File: config.mk
export PLATFORM = ihp-sg13g2
export DESIGN_NAME = pipelined_adder_tile
export DESIGN_NICKNAME = d
export VERILOG_FILES = /design/src/rtl/pipelined_adder_tile.sv
export SDC_FILE = /design/constraint.sdc
export NUM_CORES = 1
export LEC_CHECK = 0
export ABC_AREA = 1
export BUFFER_PORTS_ARGS = -buffer_cell sg13g2_buf_2
export CORE_MARGIN = 24
export CORE_UTILIZATION = 25
export DETAILED_ROUTE_END_ITERATION = 12
export GPL_TIMING_DRIVEN = 0
export PLACE_DENSITY_LB_ADDON = 0.05
export SLEW_MARGIN = 15
export SYNTH_ARGS = -nofsm -noshare
export SYNTH_HDL_FRONTEND = slang
export SYNTH_SLANG_ARGS = --single-unit
File: constraint.sdc
create_clock -name clk -period 2.2 [get_ports clk]
set_input_delay 0.33 -clock clk [delete_from_list [all_inputs] [get_ports clk]]
set_output_delay 0.33 -clock clk [all_outputs]
set_load 0.02 [all_outputs]
File: src/rtl/pipelined_adder_tile.sv
// Pipelined WIDTH-bit add/sub/accumulate tile with valid/ready handshake and on/off gate.
// Define PIPE_ADDER_SAT_EN to saturate results on signed overflow instead of wrapping.
module pipelined_adder_tile #(
    parameter int unsigned WIDTH  = 16,
    parameter int unsigned STAGES = 2
) (
    input  logic             clk,
    input  logic             reset,
    input  logic             on_off,
    input  logic             carry_listen,
    input  logic [1:0]       mode,
    input  logic             in_valid,
    output logic             in_ready,
    input  logic [WIDTH-1:0] a,
    input  logic [WIDTH-1:0] b,
    input  logic             carry_in,
    output logic             ack,
    output logic             out_valid,
    input  logic             out_ready,
    output logic [WIDTH-1:0] c,
    output logic             carry_out,
    output logic             overflow
);

    localparam logic [1:0] MODE_ADD  = 2'b00;
    localparam logic [1:0] MODE_SUB  = 2'b01;
    localparam logic [1:0] MODE_ACC  = 2'b10;
    localparam logic [1:0] MODE_LOAD = 2'b11;

    localparam logic [WIDTH-1:0] SAT_POS = {1'b0, {(WIDTH-1){1'b1}}};
    localparam logic [WIDTH-1:0] SAT_NEG = {1'b1, {(WIDTH-1){1'b0}}};

    logic [WIDTH-1:0] acc_q, acc_d;

    logic             stage_valid_q [STAGES];
    logic [WIDTH-1:0] stage_c_q     [STAGES];
    logic             stage_carry_q [STAGES];
    logic             stage_ovf_q   [STAGES];

    logic             out_valid_int;
    logic             advance;
    logic             accept;
    logic             cin_eff;
    logic [WIDTH-1:0] op_x;
    logic [WIDTH-1:0] op_y;
    logic [WIDTH:0]   sum;
    logic [WIDTH-1:0] res_c;
    logic             res_carry;
    logic             res_ovf;

    // The whole pipeline moves as one; a stalled tail stalls every stage.
    assign out_valid_int = stage_valid_q[STAGES-1];
    assign advance       = on_off & (~out_valid_int | out_ready);
    assign in_ready      = advance;
    assign accept        = in_valid & advance;
    assign ack           = accept;

    always_comb begin
        cin_eff = carry_listen ? carry_in : (mode == MODE_SUB);
        op_x    = a;
        op_y    = '0;
        case (mode)
            MODE_ADD: begin
                op_x = a;
                op_y = b;
            end
            MODE_SUB: begin
                op_x = a;
                op_y = ~b;
            end
            MODE_ACC: begin
                op_x = acc_q;
                op_y = a;
            end
            default: begin
                op_x = a;
                op_y = '0;
            end
        endcase

        sum       = {1'b0, op_x} + {1'b0, op_y} + {{WIDTH{1'b0}}, cin_eff};
        res_c     = sum[WIDTH-1:0];
        res_carry = sum[WIDTH];
        res_ovf   = (op_x[WIDTH-1] == op_y[WIDTH-1]) && (sum[WIDTH-1] != op_x[WIDTH-1]);

`ifdef PIPE_ADDER_SAT_EN
        // Both addends share a sign on overflow, so op_x's MSB gives the direction.
        if (res_ovf) begin
            res_c = op_x[WIDTH-1] ? SAT_NEG : SAT_POS;
        end
`endif

        if (mode == MODE_LOAD) begin
            res_c     = a;
            res_carry = 1'b0;
            res_ovf   = 1'b0;
        end
    end

    always_comb begin
        acc_d = acc_q;
        if (accept && (mode == MODE_ACC || mode == MODE_LOAD)) begin
            acc_d = res_c;
        end
    end

    always_ff @(posedge clk or posedge reset) begin
        if (reset) begin
            acc_q <= '0;
            for (int i = 0; i < STAGES; i++) begin
                stage_valid_q[i] <= 1'b0;
                stage_c_q[i]     <= '0;
                stage_carry_q[i] <= 1'b0;
                stage_ovf_q[i]   <= 1'b0;
            end
        end else begin
            acc_q <= acc_d;
            if (advance) begin
                stage_valid_q[0] <= accept;
                stage_c_q[0]     <= accept ? res_c : '0;
                stage_carry_q[0] <= accept & res_carry;
                stage_ovf_q[0]   <= accept & res_ovf;
                for (int i = 1; i < STAGES; i++) begin
                    stage_valid_q[i] <= stage_valid_q[i-1];
                    stage_c_q[i]     <= stage_c_q[i-1];
                    stage_carry_q[i] <= stage_carry_q[i-1];
                    stage_ovf_q[i]   <= stage_ovf_q[i-1];
                end
            end
        end
    end

    // Outputs are blanked while the tile is off; state underneath is retained.
    assign out_valid = on_off & out_valid_int;
    assign c         = on_off ? stage_c_q[STAGES-1] : '0;
    assign carry_out = on_off & stage_carry_q[STAGES-1];
    assign overflow  = on_off & stage_ovf_q[STAGES-1];

endmodule
* Word level (Yosys, flattened, before mapping)
Cells that the tools add are included.
Widths: inputs -> output; s select.
** Operators by class
- Add/subtract/negate cells :: 2
- Reductions and logical operators :: 4
- Bitwise operators :: 10
- Mux-type cells :: 8
- Eq/ne operators :: 5
** Operators by type and width (count)
- $mux 16 :: 4
- $pmux 16 s3 :: 1
- $add 16x16->17 :: 1
- $add 17x1->17 :: 1
- $not 16->16 :: 1
- $and 1x1->1 :: 7
- $eq 2x2->1 const B :: 2
- $mux 1 :: 3
- $eq 2x1->1 const B :: 1
- $logic_and 1x1->1 :: 2
- $logic_not 2->1 :: 1
- $eq 1x1->1 :: 1
- $logic_or 1x1->1 :: 1
- $ne 1x1->1 :: 1
- $not 1->1 :: 1
- $or 1x1->1 :: 1
** Word-level totals
- Input port bits :: 41
- Word-level logic and storage cells :: 38
- Register bits :: 54

* Depth between registers and ports, before layout
- Word-level depth :: 8
- Gate-level depth with buffers :: 30
- Mapped depth without buffers :: 29

* Worst setup path before layout
No wires, ideal clock.
- Kind :: in2reg
- From :: input mode[1]
- To :: register stage_c_q[30] in the netlist's numbering
- Arrival :: 1.918 ns
- Data required time :: 2.082 ns
- Path buffers :: 1
- Path slack :: 0.164 ns
- Stages on the path :: 29
- Cells stage by stage :: buf_8 -> inv_2 -> nor2_2 -> nand2b_1 -> nand2_1 -> nor2b_2 -> o21ai_1 -> nand2_1 -> nand2_2 -> nand2_2 -> nand2_2 -> nand2_2 -> nand2_2 -> nand2_2 -> nand2_2 -> nand2_1 -> nand2_2 -> nand2_1 -> nand2_2 -> nand2_2 -> nand2_2 -> nand3_1 -> nand2_1 -> nand2_2 -> nand2b_1 -> xnor2_1 -> nand2_1 -> nand3_1 -> nand2_1
** On the way
- Word-level cells in the longest chain between the ends :: 6
** Ends and longest elaborated chain
- from (decl) :: line 11 : input logic [1:0] mode,
- $eq 2x2->1 (tied with other cells) :: line 62 : case (mode)
- $pmux 16 s3 or $mux 16 (tied branches) :: line 62
- $add 16x16->17 :: line 81 : sum = {1'b0, op_x} + {1'b0, op_y} + {{WIDTH{1'b0}}, cin_eff};
- $add 17x1->17 :: line 81
- $mux 16 * :: line 93 : if (mode == MODE_LOAD) begin
- $mux 16 * :: line 120 : stage_c_q[0] <= accept ? res_c : '0;
- to (signal, indexed assignment) :: line 125 : stage_c_q[i] <= stage_c_q[i-1];
- to (decl) :: line 36 : logic [WIDTH-1:0] stage_c_q [STAGES];
Mark *: on every way between the ends. The rest lies on a longest branch, timed or not.
A chain may end at the register's enable or synchronous reset.

* Worst setup path in the final report
- From :: input mode[1]
- To :: register acc_q[12]
** On the way
- Word-level cells in the longest chain between the ends :: 5
** Ends and longest elaborated chain
- $eq 2x2->1 (tied with other cells) :: line 62, 102
- $pmux 16 s3 or $mux 16 (tied branches) :: line 62
- $add 16x16->17 :: line 81
- $add 17x1->17 :: line 81
- $mux 16 :: line 93
- to (signal assigned) :: line 109 : acc_q <= '0;
- to (signal assigned) :: line 117 : acc_q <= acc_d;
- to (decl) :: line 33 : logic [WIDTH-1:0] acc_q, acc_d;
Several ways; a longest one is shown, not always the timed one.

==> results by group <==
Status
  • Status: finished with violations
  • Failing checks: setup timing

Logic synthesis
  • Seq/Total Area, Yosys: 42.8%
  • Yosys cell types: 25
  • Synth area leaders: dfrbpq_1 (43%), nand2_1 (12%), o21ai_1 (9.4%)
  • Avg Cell Area, Syn: 13.7 um2
  • Yosys top cell area share: 42.8%
  • Syn nets: 492
  • Post-synth top flop: dfrbpq_1
  • Commonest cells in the netlist: nand2_1 (103), o21ai_1 (64), dfrbpq_1 (54)
  • Mapped Cells: 451
  • Post-Syn Area: 6180 um2
  • Flop and latch count out of synthesis: 54
  • Synth area leader: dfrbpq_1
  • Most instantiated library cell after synthesis: nand2_1
  • Ys Warns: 1

Final layout
  • Utilization after layout: 32.7%
  • Ratio of cells with drive above 1 in the final layout: 18.8%
  • Area growth from synthesis to layout: 25.6%
  • Antenna cells: 0
  • Nets: 654

Die
  • Die footprint: 42100 um2
  • CORE AREA: 23700 um2
  • Row count: 40
  • Die Y: 205 um
  • Die X: 205 um
  • # IOs: 62
  • Initial Util: 26.0%
  • N_taps: 0

Pwr
  • Leak: 1020 nW
  • Maximum vdd drop: 0.00383 V
  • Total power: 3.11 mW
  • Pwr dens: 401 nW/um2

Detailed routing
  • Routed vias: 3386
  • Post-route ant nets: 0
  • DR pass1 iterations: 4
  • DRT Wirelength: 15100 um
  • Post-route DRC: 0
  • DRT iter0 DRCs: 136
  • Routed len/inst: 24.7 um
  • Vias per cell: 5.52

Worst hold path
  • Hold depth: 2
  • Hold WC Path Type: reg2reg

Clocking
  • CTS tree: done
  • Worst-path clk slew: 0.03 ns
  • Num CTS Buffers: 9
  • Clock Latency Late Sink: 0.17 ns
  • Clock Path Buffers: 2
  • # H-tree levels: 3
  • Clock Sinks: 54
  • Root buf cell: buf_8

Setup path
  • Slowest cell delay on critical path: 0.15 ns
  • R2R depth: 24
  • CP Capture Type: register
  • Worst EP required: 2.26 ns
  • CP max FO: 6
  • Crit path max-delay cell type: nand3b_1
  • Most used cell, CP: nand2_2
  • WP data arrival: 2.28 ns
  • Critical path class: in2reg
  • Critical path launch point type: input port

STA
  • RSZ-0062 raised after global routing: yes
  • Final period utilization: 101%
  • Fin. Hold Viols: 0
  • Tightest Pin Transition: 0.281 ns
  • WHS: 0.288 ns
  • Slew Limit Fails: 0
  • Clock period minus worst slack: 2.22 ns
  • Worst Skew: 0.00170 ns
  • Pins over their fanout limit: 0
  • Slew HR: 88.8%
  • Final Setup Violations: 1
  • Final WS setup: -0.0239 ns
  • Achievable clock frequency: 450 MHz

Placement
  • Place WS: -0.452 ns
  • IO buf count: 60
  • Final Wtd Congestion: 0.497
  • Hpwl dp: 12100 um

Global routing
  • Antenna violations before repair: 0
  • Remaining Overflow, GRT: 0
  • Largest net degree at the start of global routing: 11
  • First-pass GRT wire length: 23300 um
  • Vias in the first global route: 3628
  • GRT Overall Usage: 4.86%

Flow run
  • Max-cap violations: 0
## flip-flops by register name, indices dropped and copies added (netlist names)
name,flops
stage_valid_q,1
stage_ovf_q,2
stage_carry_q,2
out_valid_int,1
stage_c_q,32
acc_q,16
## path summary, 6_finish.rpt
path                                    start       endpoint  slack, ns
worst min-delay path            stage_c_q[20]  stage_c_q[20]       0.29
worst min register to register  stage_c_q[20]  stage_c_q[20]       0.29
worst max register to register       acc_q[0]      acc_q[12]       0.16
worst max-delay path                  mode[1]      acc_q[12]      -0.02
max in group asynchronous               reset       acc_q[5]       1.26
min in group asynchronous               reset   stage_c_q[9]       0.58
## metrics by stage
step | cell area [um2] | TNS, ns | instances
detailed placement | 6910 | -5.10 | 537
global placement | 6730 | -1.82 | 511
global route | 7770 | -1.33 | 613
CTS | 7640 | 0 | 606
finish | 7770 | -0.0239 | 613
floorplan | 6180 | 0 | 451
## critical path: cells and delay by family
family	cells	cell delay, ns
XOR/XNOR	1	0.10
buffers and inverters	4	0.37
AND/OR/NAND/NOR	20	1.23
AO/OA/AOI/OAI	2	0.22
## kinds of logic (layout without fill, tap and decap cells)
family                    Yosys count  after routing  synth area share, %
xor gates and xnor gates           16             16                 3.76
and+or+nand+nor                   214            214                 28.3
buffers and inverters              63            225                 6.66
muxes                              15             15                 4.40
DFF                                54             54                 42.8
AOI/OAI and AO/OA                  89             89                 14.1
## cells in the final DEF, fill, tap and decap left out
| cell type | n |
|---|---|
| a21o_1 | 2 |
| a21oi_1 | 8 |
| a21oi_2 | 1 |
| a221oi_1 | 9 |
| a22oi_1 | 5 |
| and3_1 | 1 |
| buf_1 | 101 |
| buf_16 | 2 |
| buf_2 | 65 |
| buf_4 | 1 |
| buf_8 | 11 |
| dfrbpq_1 | 54 |
| inv_1 | 42 |
| inv_4 | 2 |
| inv_8 | 1 |
| mux2_1 | 15 |
| nand2_1 | 97 |
| nand2_2 | 25 |
| nand2b_1 | 24 |
| nand2b_2 | 1 |
| nand3_1 | 20 |
| nand3b_1 | 2 |
| nor2_1 | 32 |
| nor2_2 | 5 |
| nor2b_1 | 6 |
| nor2b_2 | 1 |
| o21ai_1 | 64 |
| xnor2_1 | 10 |
| xor2_1 | 6 |
## timing repair
action                     4_1_cts  5_1_grt
pin swaps                       20       20
resized for setup               18       13
setup buffers                   58       18
hold endpoints to repair         0        0
hold buffers                     0        0
setup endpoints to repair       13       17
## final cells by class
| type | instances | area (um2) |
|---|---|---|
| Fill cell | 1644 | 16000 |
| Timing Repair Buffer | 152 | 1320 |
| Clock inverter | 2 | 10.9 |
| Buffer | 19 | 156 |
| Clock buffer | 9 | 212 |
| Sequential cell | 54 | 2650 |
| Inverter | 43 | 258 |
| Multi-Input combinational cell | 334 | 3160 |
## power breakdown
group          total, mW  switching (mW)  internal (mW)
Sequential          1.81          0.0957           1.71
Combinational      0.770           0.414          0.356
Clock              0.534           0.229          0.304
Total               3.11           0.739           2.37
## per-layer routing
metal / GRT usage, % / vias to the layer above / part of all wire [%] / routed length (um)
Metal4: 0 / 0 / 1.8 / 274
Metal3: 8.80 / 43 / 50 / 7630
Metal2: 10.8 / 1515 / 48 / 7230
Metal1: - / 1828 / - / -
Metal5: 0 / - / 0 / 0
Power figures use the tool's default switching activity.
